File: config.mk
export PLATFORM = ihp-sg13g2
export DESIGN_NAME = string_frame_generator
export DESIGN_NICKNAME = d
export VERILOG_FILES = /design/src/rtl/string_frame_generator_pkg.sv /design/src/rtl/string_frame_generator_pattern_match_counter.sv /design/src/rtl/string_frame_generator.sv
export SDC_FILE = /design/constraint.sdc
export NUM_CORES = 1
export LEC_CHECK = 0
export ABC_AREA = 0
export ABC_CLOCK_PERIOD_IN_PS = 1400
export BUFFER_PORTS_ARGS = -buffer_cell sg13g2_buf_4
export CORE_AREA = 22 22 125 128
export DETAILED_ROUTE_END_ITERATION = 16
export DIE_AREA = 0 0 147 150
export PLACE_DENSITY = 0.61
export SETUP_SLACK_MARGIN = 0.2
export SLEW_MARGIN = 20
export SYNTH_ARGS = -nofsm -noshare
export SYNTH_HDL_FRONTEND = slang
export SYNTH_HIERARCHICAL = 1
export SYNTH_SLANG_ARGS = --single-unit
File: constraint.sdc
create_clock -name clk -period 1.4 [get_ports clk]
set_input_delay 0.28 -clock clk [delete_from_list [all_inputs] [get_ports clk]]
set_output_delay 0.28 -clock clk [all_outputs]
set_load 0.01 [all_outputs]
File: src/rtl/string_frame_generator_pkg.sv
// Shared types and defaults for the serial frame generator and its match counter.
package string_frame_generator_pkg;

   localparam int unsigned FRAME_LEN_DEF = 20;
   localparam int unsigned GUARD_LEN_DEF = 4;
   localparam int unsigned PAT_W_DEF     = 4;
   localparam int unsigned CNT_W_DEF     = 4;

   function automatic int unsigned bit_cnt_w(input int unsigned frame_len,
                                             input int unsigned guard_len);
      return $clog2(frame_len + guard_len);
   endfunction

   localparam int unsigned BIT_CNT_W = bit_cnt_w(FRAME_LEN_DEF, GUARD_LEN_DEF);

   typedef enum logic [1:0] {
      StIdle,
      StSend,
      StGuard
   } state_e;

endpackage

File: src/rtl/string_frame_generator_pattern_match_counter.sv
// Non-overlapping left-to-right pattern counter over a serial bit stream.
// count includes the bit strobed this cycle, so the caller can register the final value.
module pattern_match_counter
   import string_frame_generator_pkg::*;
#(
   parameter int unsigned PAT_W = PAT_W_DEF,
   parameter int unsigned CNT_W = CNT_W_DEF
) (
   input  logic             clk,
   input  logic             rst_n,
   input  logic             din,
   input  logic             bit_strobe,
   input  logic             window_ok,
   input  logic             clear,
   input  logic [PAT_W-1:0] pattern,
   output logic [CNT_W-1:0] count
);

   localparam int unsigned LockW = $clog2(PAT_W + 1);

   logic [PAT_W-1:0] hist_q, hist_d;
   logic [LockW-1:0] lock_q, lock_d;
   logic [CNT_W-1:0] cnt_q, cnt_d;

   always_comb begin
      hist_d = hist_q;
      lock_d = lock_q;
      cnt_d  = cnt_q;
      if (clear) begin
         hist_d = '0;
         lock_d = '0;
         cnt_d  = '0;
      end else if (bit_strobe) begin
         hist_d = {hist_q[PAT_W-2:0], din};
         // A hit locks out the next PAT_W-1 windows, which gives non-overlapping matching.
         if (window_ok && (lock_q == '0) && (hist_d == pattern)) begin
            cnt_d  = cnt_q + 1'b1;
            lock_d = LockW'(PAT_W - 1);
         end else if (lock_q != '0) begin
            lock_d = lock_q - 1'b1;
         end
      end
   end

   always_ff @(posedge clk or negedge rst_n) begin
      if (!rst_n) begin
         hist_q <= '0;
         lock_q <= '0;
         cnt_q  <= '0;
      end else begin
         hist_q <= hist_d;
         lock_q <= lock_d;
         cnt_q  <= cnt_d;
      end
   end

   assign count = cnt_d;

endmodule

File: src/rtl/string_frame_generator.sv
// Serial frame transmitter: shifts a frame MSB-first, then a guard gap, and reports the
// golden non-overlapping match count of the pattern in the frame.
module string_frame_generator
   import string_frame_generator_pkg::*;
#(
   parameter int unsigned FRAME_LEN = FRAME_LEN_DEF,
   parameter int unsigned GUARD_LEN = GUARD_LEN_DEF,
   parameter int unsigned PAT_W     = PAT_W_DEF,
   parameter int unsigned CNT_W     = CNT_W_DEF
) (
   input  logic                 clk,
   input  logic                 rst_n,
   input  logic                 load_valid,
   output logic                 load_ready,
   input  logic [FRAME_LEN-1:0] frame_data,
   input  logic [PAT_W-1:0]     pattern,
   output logic                 serial_out,
   output logic                 bit_valid,
   output logic                 frame_start,
   output logic                 guard,
   output logic [CNT_W-1:0]     expected_n,
   output logic                 n_valid
);

   localparam int unsigned BitCntW = bit_cnt_w(FRAME_LEN, GUARD_LEN);

   state_e               state_q;
   logic [FRAME_LEN-1:0] shreg_q;
   logic [PAT_W-1:0]     pat_q;
   logic [BitCntW-1:0]   bit_cnt_q;
   logic                 serial_out_q;
   logic                 bit_valid_q;
   logic                 frame_start_q;
   logic                 guard_q;
   logic [CNT_W-1:0]     expected_n_q;
   logic                 n_valid_q;

   logic                 accept;
   logic [CNT_W-1:0]     match_count;

   assign load_ready = (state_q == StIdle);
   assign accept     = load_ready && load_valid;

   pattern_match_counter #(
      .PAT_W (PAT_W),
      .CNT_W (CNT_W)
   ) u_match (
      .clk        (clk),
      .rst_n      (rst_n),
      .din        (serial_out_q),
      .bit_strobe (state_q == StSend),
      .window_ok  (bit_cnt_q >= BitCntW'(PAT_W - 1)),
      .clear      (accept),
      .pattern    (pat_q),
      .count      (match_count)
   );

   always_ff @(posedge clk or negedge rst_n) begin
      if (!rst_n) begin
         state_q       <= StIdle;
         shreg_q       <= '0;
         pat_q         <= '0;
         bit_cnt_q     <= '0;
         serial_out_q  <= 1'b0;
         bit_valid_q   <= 1'b0;
         frame_start_q <= 1'b0;
         guard_q       <= 1'b0;
         expected_n_q  <= '0;
         n_valid_q     <= 1'b0;
      end else begin
         frame_start_q <= 1'b0;
         n_valid_q     <= 1'b0;
         unique case (state_q)
            StIdle: begin
               serial_out_q <= 1'b0;
               bit_valid_q  <= 1'b0;
               guard_q      <= 1'b0;
               if (load_valid) begin
                  // The MSB goes straight to serial_out; the rest waits in the shifter.
                  shreg_q       <= {frame_data[FRAME_LEN-2:0], 1'b0};
                  pat_q         <= pattern;
                  serial_out_q  <= frame_data[FRAME_LEN-1];
                  bit_valid_q   <= 1'b1;
                  frame_start_q <= 1'b1;
                  bit_cnt_q     <= '0;
                  state_q       <= StSend;
               end
            end
            StSend: begin
               if (bit_cnt_q == BitCntW'(FRAME_LEN - 1)) begin
                  state_q      <= StGuard;
                  serial_out_q <= 1'b0;
                  bit_valid_q  <= 1'b0;
                  guard_q      <= 1'b1;
                  bit_cnt_q    <= '0;
                  expected_n_q <= match_count;
                  n_valid_q    <= 1'b1;
               end else begin
                  serial_out_q <= shreg_q[FRAME_LEN-1];
                  shreg_q      <= {shreg_q[FRAME_LEN-2:0], 1'b0};
                  bit_cnt_q    <= bit_cnt_q + 1'b1;
               end
            end
            StGuard: begin
               if (bit_cnt_q == BitCntW'(GUARD_LEN - 1)) begin
                  state_q   <= StIdle;
                  guard_q   <= 1'b0;
                  bit_cnt_q <= '0;
               end else begin
                  bit_cnt_q <= bit_cnt_q + 1'b1;
               end
            end
            default: state_q <= StIdle;
         endcase
      end
   end

   assign serial_out  = serial_out_q;
   assign bit_valid   = bit_valid_q;
   assign frame_start = frame_start_q;
   assign guard       = guard_q;
   assign expected_n  = expected_n_q;
   assign n_valid     = n_valid_q;

endmodule
==> results of run 1 <==
-- synth_stat cells, types with 2 or more instances --
library cell | number | share of area
a22oi_1 | 3 | 0.0071
and2_1 | 3 | 0.0060
nand4_1 | 2 | 0.0048
mux2_2 | 10 | 0.044
nor3_1 | 6 | 0.012
mux2_1 | 38 | 0.15
xnor2_1 | 6 | 0.019
nand3_1 | 7 | 0.014
nand2b_1 | 7 | 0.014
nor2_2 | 2 | 0.0048
dfrbpq_1 | 49 | 0.53
buf_1 | 5 | 0.0080
a21o_1 | 3 | 0.0084
nor2b_1 | 6 | 0.012
nor2_1 | 11 | 0.018
or2_1 | 3 | 0.0060
nand3b_1 | 3 | 0.0084
a221oi_1 | 6 | 0.019
buf_8 | 3 | 0.016
o21ai_1 | 6 | 0.012
buf_2 | 3 | 0.0060
inv_1 | 12 | 0.014
nand2_1 | 14 | 0.022
a21oi_1 | 10 | 0.020
-- worst max path at each step --
| stage | from | depth (start not counted) | to | slack [ps] |
|---|---|---|---|---|
| after floorplan | state_q[1]$_DFFE_PN0P_ | 8 | expected_n[2]$_DFFE_PN0P_ | 240 |
| after global placement | bit_cnt_q[2]$_DFFE_PN0P_ | 7 | expected_n[3]$_DFFE_PN0P_ | 180 |
| after detailed placement | bit_cnt_q[2]$_DFFE_PN0P_ | 7 | expected_n[3]$_DFFE_PN0P_ | 170 |
| after CTS | state_q[0]$_DFFE_PN0P_ | 5 | load_ready | 200 |
| after global routing | bit_cnt_q[1]$_DFFE_PN0P_ | 7 | expected_n[3]$_DFFE_PN0P_ | 170 |
| final | bit_cnt_q[2]$_DFFE_PN0P_ | 7 | expected_n[3]$_DFFE_PN0P_ | 240 |
-- power by group --
group / switching, W / internal (W)
registers: 0.000215 / 0.00264
logic: 0.000730 / 0.00108
clock network: 0.000309 / 0.000252
-- cell usage in the layout (no fill, tap or decap), drive strengths merged, types with 7 or more instances in the layout --
cell type	instances
nand2b	7
dfrbpq	49
nor2	13
nand2	14
inv	20
a21oi	10
buf	87
mux2	48
nand3	7
-- critical path, cell delays in order, from the launching register on --
cell      delay [ps]
dfrbpq_2         220
nor2_2            60
nand3b_1          70
nand4_1          120
buf_2            130
nor4_2           130
mux2_1           200
mux2_1           120
-- per-stage QoR --
step                       util  area (um2)  setup WS, ps
after floorplan               -        4570           237
after global placement    0.490        5140           182
after detailed placement  0.490        5140           169
after CTS                 0.511        5350           204
after global routing      0.522        5470           172
final                     0.522        5470           237
-- area by class of cell --
class                   count  area [um2]
fillers                   583        5010
flip-flops and latches     49        2410
multi-input cells         151        1930
repair buffers             78         889
clock buffers               9         131
inverters                  13        74.4
clock inverters             7        38.1
-- flip-flops by register name, indices dropped and copies added, names as in the netlist --
signal,cells
guard,1
serial_out,1
u_match/cnt_q,4
expected_n,4
u_match/lock_q,3
frame_start,1
n_valid,1
state_q,2
shreg_q,19
u_match/hist_q,3
bit_cnt_q,5
pat_q,4
bit_valid,1
-- timing repair --
item | in CTS | in global routing
setup buffers | 3 | 8
endpoints found under the hold margin | 0 | 0
resized for setup | 11 | 12
endpoints found under the setup margin | 15 | 25
pin swaps | 0 | 2
-- cells by family after synthesis --
family / count (synthesis)
AOI/OAI and AO/OA: 28
xor gates and xnor gates: 7
muxes: 48
buffers and inverters: 25
DFF: 49
and+or+nand+nor: 68
-- metal layers --
metal / vias to the layer above / part of all wire
Metal1: 981 / -
Metal2: 793 / 0.54
Metal3: 13 / 0.45
Metal4: 2 / 0.0081
Metal5: - / 0.00040
==> run metrics, run 1 <==
maximum vdd ir drop 0.00690 V; WHS 235 ps; Min-Delay Path Class in -> reg; min Tclk post-route 1160 ps; RSZ-0062 raised after global routing true; global route hottest layer Metal2; max-slew violation count 0; largest net degree at the start of global routing 9; number of global-route vias before repair 1902; area delta synth->final 20.2%; Final setup viols 0; # Taps 0; DRC errors left 0; Metal2 WL 4030 um; Max-Slew Margin vs Limit 0.896; Clock Skews 3.81 ps; Global Route Metal4 Usage 0; Min-Delay Path Depth 2; post-route insts no fill 307; power density over cell area 956 nW/um2; crit path launch type register; Vias 1789; GRT Util Overall 0.0485; Vias/cell 5.83; initial DRC count 115; cts bufs inserted 9; yosys warns 4; CTS hold repair buffers 0; grt Metal2 use 0.120; Worst-Margin Slew 260 ps; Die H 150 um; Reg-to-Reg Start bit_cnt_q[2]$_DFFE_PN0P_; GRT overflow 0; Initial Util 0.435; Compound-Gate Fraction of Synth Area 0.0665; XOR/XNOR Fraction of Synth Area 0.0223; DP HPWL 5720 um; Final Hold Vio Count 0; simple-gate share of the synthesized area 0.134; htree depth 3; Post-layout nets 329; Hold Startpoint pattern[1]; post-synthesis mux area share 0.195; Total Wirelength 7490 um; Metal3 wire len 3400 um; Worst EP required 1520 ps; flop and latch count out of synthesis 49; setup TNS 0 ps; num ports 37; Post-Syn Instances 225; CTS tree built; Worst Hold Path EP pat_q[1]$_DFFE_PN0P_; mean routed wirelength per cell 24.4 um; Placer Congestion 0.517; critical path class reg -> reg; Most used DFF post-synth dfrbpq_1; TritonRoute pass-1 iters 4; Die X 147 um; Inst Count DP 280; syn nets 252; ant diodes 0; Critical R2R Capture expected_n[3]$_DFFE_PN0P_; clock buffer depth 2; max-fanout violation count 0; DIE AREA 22100 um2; critical path peak fanout 5; first-pass GRT wire length 11800 um; status complete, no violations; largest family of logic cells by synthesized area multiplexers; floorplan core area 10500 um2; fraction of layout cells with a size suffix above 1 0.277; Reg clk slew, reported paths 50 ps; total power 0.00523 W; fmax 0.860 GHz; CP Data Arrival Time 1280 ps; GR Util Metal3 0.0787; crit share post-route 0.831; IO Port Bufs 36; Post-DRT Antenna Nets 0; P_leak 349 nW; Reg2Reg Depth 7; syn_area_per_cell 20.2 um2; Clock Sink Count 49; register area share after synthesis 0.527; num rows 27; max-cap violations 0; Yosys cell types 31; antenna violations before repair 0; Worst setup EP type register; clk root buf buf_4; WL Metal4 61 um; mapped cell area 4560 um2; FF-to-FF setup slack 240 ps; worst skew pair latency 230 ps
Power figures use the tool's default switching activity.
==> run 2: changes to the inputs <==
--- a/config.mk
+++ b/config.mk
@@ -6,7 +6,7 @@
 export NUM_CORES = 1
 export LEC_CHECK = 0
 export ABC_AREA = 0
-export ABC_CLOCK_PERIOD_IN_PS = 1400
+export ABC_CLOCK_PERIOD_IN_PS = 1200
 export BUFFER_PORTS_ARGS = -buffer_cell sg13g2_buf_4
 export CORE_AREA = 22 22 125 128
 export DETAILED_ROUTE_END_ITERATION = 16
==> constraint.sdc (replaced) <==
create_clock -name clk -period 1.2 [get_ports clk]
set_input_delay 0.24 -clock clk [delete_from_list [all_inputs] [get_ports clk]]
set_output_delay 0.24 -clock clk [all_outputs]
set_load 0.01 [all_outputs]
==> run metrics, run 2 (synthesized netlist as in run 1, its figures left out) <==
first-pass GRT wire length 12100 um; Reg2Reg Depth 6; Placer Congestion 0.510; area delta synth->final 32.1%; fill cell count 552; Post-DRT Antenna Nets 0; Metal2 WL 4130 um; ant diodes 0; Vias/cell 5.68; maximum vdd ir drop 0.00942 V; post-route insts no fill 328; Total Wirelength 7790 um; num ports 37; most frequent cells in the layout buf_4, dfrbpq_1, mux2_1, buf_1, inv_1; number of global-route vias before repair 1908; Flop pwr share 0.497; post-route cell area 6020 um2; WL Metal4 161 um; GRT Util Overall 0.0498; clk root buf buf_4; num rows 27; max-fanout violation count 0; CTS tree built; # Taps 0; Hold Startpoint pattern[2]; Post-layout nets 350; fraction of layout cells with a size suffix above 1 0.329; DRC errors left 0; Sw Share 0.234; Clock Sink Count 49; power density over cell area 1110 nW/um2; Inst Count DP 288; Worst-Margin Slew 241 ps; cts bufs inserted 9; mean routed wirelength per cell 23.8 um; Max-Slew Margin vs Limit 0.904; min Tclk post-route 1090 ps; IO Port Bufs 36; Worst setup EP type register; Reg clk slew, reported paths 50 ps; RSZ-0062 raised after global routing true; Initial Util 0.435; max-cap violations 0; Gate power share 0.405; P_leak 328 nW; Min-Delay Path Class in -> reg; DP HPWL 5780 um; Sequential Area 2410 um2; crit share post-route 0.910; Clock Skews 6.52 ps; CTS hold repair buffers 0; Die H 150 um; Final Util 0.574; largest net degree at the start of global routing 9; initial DRC count 76; Reg-to-Reg Start u_match/hist_q[0]$_DFFE_PN0P_; FF-to-FF setup slack 110 ps; Worst Hold Path EP pat_q[2]$_DFFE_PN0P_; Clock Power Share 0.098; Metal3 wire len 3500 um; critical path peak fanout 5; Final setup viols 0; DIE AREA 22100 um2; crit path launch type register; Sw Pwr 0.00157 W; Worst EP required 1320 ps; floorplan core area 10500 um2; CP Data Arrival Time 1210 ps; clock buffer depth 2; Multi-input gate area 1950 um2; worst skew pair latency 230 ps; fmax 0.916 GHz; Final Hold Vio Count 0; dpl cell area 5260 um2; antenna violations before repair 0; max-slew violation count 0; max reg flops 19; largest reg by FF count shreg_q; TritonRoute pass-1 iters 4; Vias 1864; status complete, no violations; Regs by FF count shreg_q x19, bit_cnt_q x5; htree depth 3; GRT overflow 0; Die X 147 um; Min-Delay Path Depth 2; Critical R2R Capture expected_n[3]$_DFFE_PN0P_; most common cell after layout, fill and taps aside buf_4; critical path class reg -> reg; Int Power 0.00513 W
## run 2: changes by cell type in the layout (fill, tap and decap cells not counted), sizes merged
cell / change
buf: +21
## run 2: repair_timing
| action | 4_1_cts | 5_1_grt |
|---|---|---|
| endpoints found under the setup margin | 35 | 36 |
| pin swaps | 4 | 8 |
| gates resized for setup | 35 | 22 |
| setup buffers | 11 | 13 |
| gates cloned | 0 | 0 |
## run 2: power groups by stage
stage          Combinational [W]  Sequential, W  Clock, W
2_1_floorplan            0.00161        0.00331         0
3_3_place_gp             0.00206        0.00334         0
3_5_place_dp             0.00210        0.00334         0
4_1_cts                  0.00250        0.00332  0.000674
5_1_grt                  0.00295        0.00338  0.000729
6_report                 0.00272        0.00333  0.000657
## run 2: per-layer routing
layer	vias to the layer above	global-route usage	part of all wire
Metal1	1025	-	-
Metal2	806	0.124	0.53
Metal3	33	0.0809	0.45
Metal4	0	0	0.021
Metal5	-	0	0
## run 2: stage by stage
stage | hold slack (ps) | setup TNS (ps) | worst slack (ps) | total power [W]
4_1_cts | 187 | 0 | 93.7 | 0.00650
6_report | 196 | 0 | 108 | 0.00670
5_1_grt | 173 | 0 | 35.5 | 0.00705
3_5_place_dp | 294 | -397 | -43.0 | 0.00544
2_1_floorplan | 281 | 0 | 80.1 | 0.00492
3_3_place_gp | 296 | -158 | -22.5 | 0.00539
## run 2: final cells by class
class | instances | share of cell area
Timing Repair Buffer | 99 | 0.234
Inverter | 13 | 0.0142
Clock buffer | 9 | 0.0217
Clock inverter | 7 | 0.00633
Multi-Input combinational cell | 151 | 0.324
Sequential cell | 49 | 0.401
## run 2: worst max-delay path: stages, from the launching register on
cell and delay [ps]:
dfrbpq_2 200, xnor2_1 90, nand4_1 120, buf_2 120, nor4_2 130, mux2_1 200
mux2_1 120
## run 2: worst max-delay path by stage
stage                                  startpoint                        end  depth (start not counted)
floorplan                  state_q[1]$_DFFE_PN0P_  expected_n[2]$_DFFE_PN0P_                          8
global placement           state_q[0]$_DFFE_PN0P_     shreg_q[2]$_DFFE_PN0P_                          5
detailed placement         state_q[1]$_DFFE_PN0P_     shreg_q[7]$_DFFE_PN0P_                          5
CTS                        state_q[1]$_DFFE_PN0P_  expected_n[3]$_DFFE_PN0P_                          6
global route        u_match/hist_q[0]$_DFFE_PN0P_  expected_n[3]$_DFFE_PN0P_                          6
finish              u_match/hist_q[0]$_DFFE_PN0P_  expected_n[3]$_DFFE_PN0P_                          6
==> run 3: changes to the inputs <==
--- a/config.mk
+++ b/config.mk
@@ -8,9 +8,9 @@
 export ABC_AREA = 0
 export ABC_CLOCK_PERIOD_IN_PS = 1200
 export BUFFER_PORTS_ARGS = -buffer_cell sg13g2_buf_4
-export CORE_AREA = 22 22 125 128
+export CORE_AREA = 18 18 111 136
 export DETAILED_ROUTE_END_ITERATION = 16
-export DIE_AREA = 0 0 147 150
+export DIE_AREA = 0 0 129 154
 export PLACE_DENSITY = 0.61
 export SETUP_SLACK_MARGIN = 0.2
 export SLEW_MARGIN = 20
==> run metrics, run 3 (synthesized netlist as in run 1, its figures left out) <==
final worst slack 57.8 ps; Inst Count DP 287; Reg-to-Reg Start bit_cnt_q[0]$_DFFE_PN0P_; TritonRoute pass-1 iters 4; GRT Util Overall 0.0587; total power 0.00661 W; Final Hold Vio Count 0; Max-Slew Margin vs Limit 0.904; clock buffer depth 2; critical path class reg -> reg; Worst setup EP type register; min Tclk post-route 1140 ps; initial DRC count 131; power density over cell area 1100 nW/um2; largest reg by FF count shreg_q; Clock Sink Count 49; first-pass GRT wire length 13000 um; Vias/cell 5.62; max-slew violation count 0; FF-to-FF setup slack 60 ps; worst skew pair latency 240 ps; Placer Congestion 0.482; post-route insts no fill 339; crit path from bit_cnt_q[0]$_DFFE_PN0P_; CTS tree built; Min-Delay Path Class in -> reg; floorplan core area 10500 um2; clk root buf buf_4; Final Util 0.572; Critical R2R Capture expected_n[2]$_DFFE_PN0P_; Metal3 wire len 3320 um; Int Power 0.00498 W; Metal2 WL 4770 um; maximum vdd ir drop 0.0150 V; GRT overflow 0; Vias 1906; WHS 192 ps; IO Port Bufs 36; Clock Skews 3.69 ps; CP Data Arrival Time 1270 ps; area delta synth->final 31.9%; Final setup viols 0; mean routed wirelength per cell 24.3 um; CTS hold repair buffers 0; WL Metal4 149 um; max-fanout violation count 0; Die H 154 um; num ports 37; Sequential Area 2420 um2; Die X 129 um; DP Worst Slack 8.15 ps; number of global-route vias before repair 2019; cts bufs inserted 9; max-cap violations 0; critical path peak fanout 5; Sw Pwr 0.00163 W; Post-layout nets 361; num rows 30; Regs by FF count shreg_q x19, bit_cnt_q x5; crit path to expected_n[2]$_DFFE_PN0P_; Reg clk slew, reported paths 50 ps; DP HPWL 5800 um; Multi-input gate area 1960 um2; fill cell count 556; status complete, no violations; Sw Share 0.246; ant diodes 0; P_leak 325 nW; fmax 0.876 GHz; # Taps 0; largest net degree at the start of global routing 9; Gate power share 0.397; most frequent cells in the layout buf_4, buf_1, dfrbpq_1, mux2_1, inv_1; Post-DRT Antenna Nets 0; Total Wirelength 8240 um; Worst EP required 1320 ps; crit share post-route 0.952; htree depth 3; fraction of layout cells with a size suffix above 1 0.330; max reg flops 19; most common cell after layout, fill and taps aside buf_4; Worst-Margin Slew 240 ps; Initial Util 0.434; antenna violations before repair 0; RSZ-0062 raised after global routing true; Flop pwr share 0.504; DIE AREA 19900 um2; Reg2Reg Depth 8; Clock Power Share 0.100; crit path launch type register; DRC errors left 0
## run 3: worst min-delay path by stage
stage / from / to / slack (ps) / cells past startpoint
after detailed placement: guard$_DFFE_PN0P_ / guard$_DFFE_PN0P_ / 300 / 2
after floorplan: shreg_q[19]$_DFFE_PN0P_ / serial_out$_DFFE_PN0P_ / 280 / 2
after global routing: pattern[1] / pat_q[1]$_DFFE_PN0P_ / 160 / 2
after global placement: u_match/hist_q[2]$_DFFE_PN0P_ / u_match/hist_q[2]$_DFFE_PN0P_ / 300 / 2
after CTS: pattern[1] / pat_q[1]$_DFFE_PN0P_ / 180 / 2
final: pattern[1] / pat_q[1]$_DFFE_PN0P_ / 190 / 2
## run 3: layout make-up
cell class / instances / share of cell area
Clock buffer: 9 / 0.0217
Clock inverter: 7 / 0.00634
Inverter: 13 / 0.0151
Multi-Input combinational cell: 151 / 0.326
Sequential cell: 49 / 0.402
Timing Repair Buffer: 110 / 0.229
## run 3: metrics by stage
step	TNS, ps	instance area [um2]
3_5_place_dp	0	5210
6_report	0	6010
4_1_cts	0	5650
2_1_floorplan	0	4600
5_1_grt	-25.8	6010
3_3_place_gp	0	5210
## run 3: worst max-delay path, stage by stage (launching register included)
cell and delay, ps:
dfrbpq_2 200, nand2_2 70, nand3b_1 60, nand4_1 100
buf_2 120, buf_1 90, nor3_2 90, mux2_1 180
mux2_1 120
## run 3: routing by layer
metal / share of wire / global-route usage / vias up
Metal5: 0 / 0 / -
Metal4: 0.018 / 0.00115 / 0
Metal3: 0.40 / 0.0868 / 18
Metal2: 0.58 / 0.153 / 842
Metal1: - / - / 1046
## run 3: power groups by stage
| stage | Sequential, W | Combinational, W | Clock (W) |
|---|---|---|---|
| 2_1_floorplan | 0.00331 | 0.00161 | 0 |
| 4_1_cts | 0.00333 | 0.00229 | 0.000681 |
| 3_3_place_gp | 0.00334 | 0.00202 | 0 |
| 3_5_place_dp | 0.00335 | 0.00205 | 0 |
| 5_1_grt | 0.00338 | 0.00285 | 0.000743 |
| 6_report | 0.00333 | 0.00262 | 0.000658 |
## run 3: repair_timing
item / CTS / global route
setup buffers: 19 / 17
gates resized for setup: 31 / 33
endpoints found under the hold margin: 0 / 0
pin swaps: 6 / 12
endpoints found under the setup margin: 34 / 46
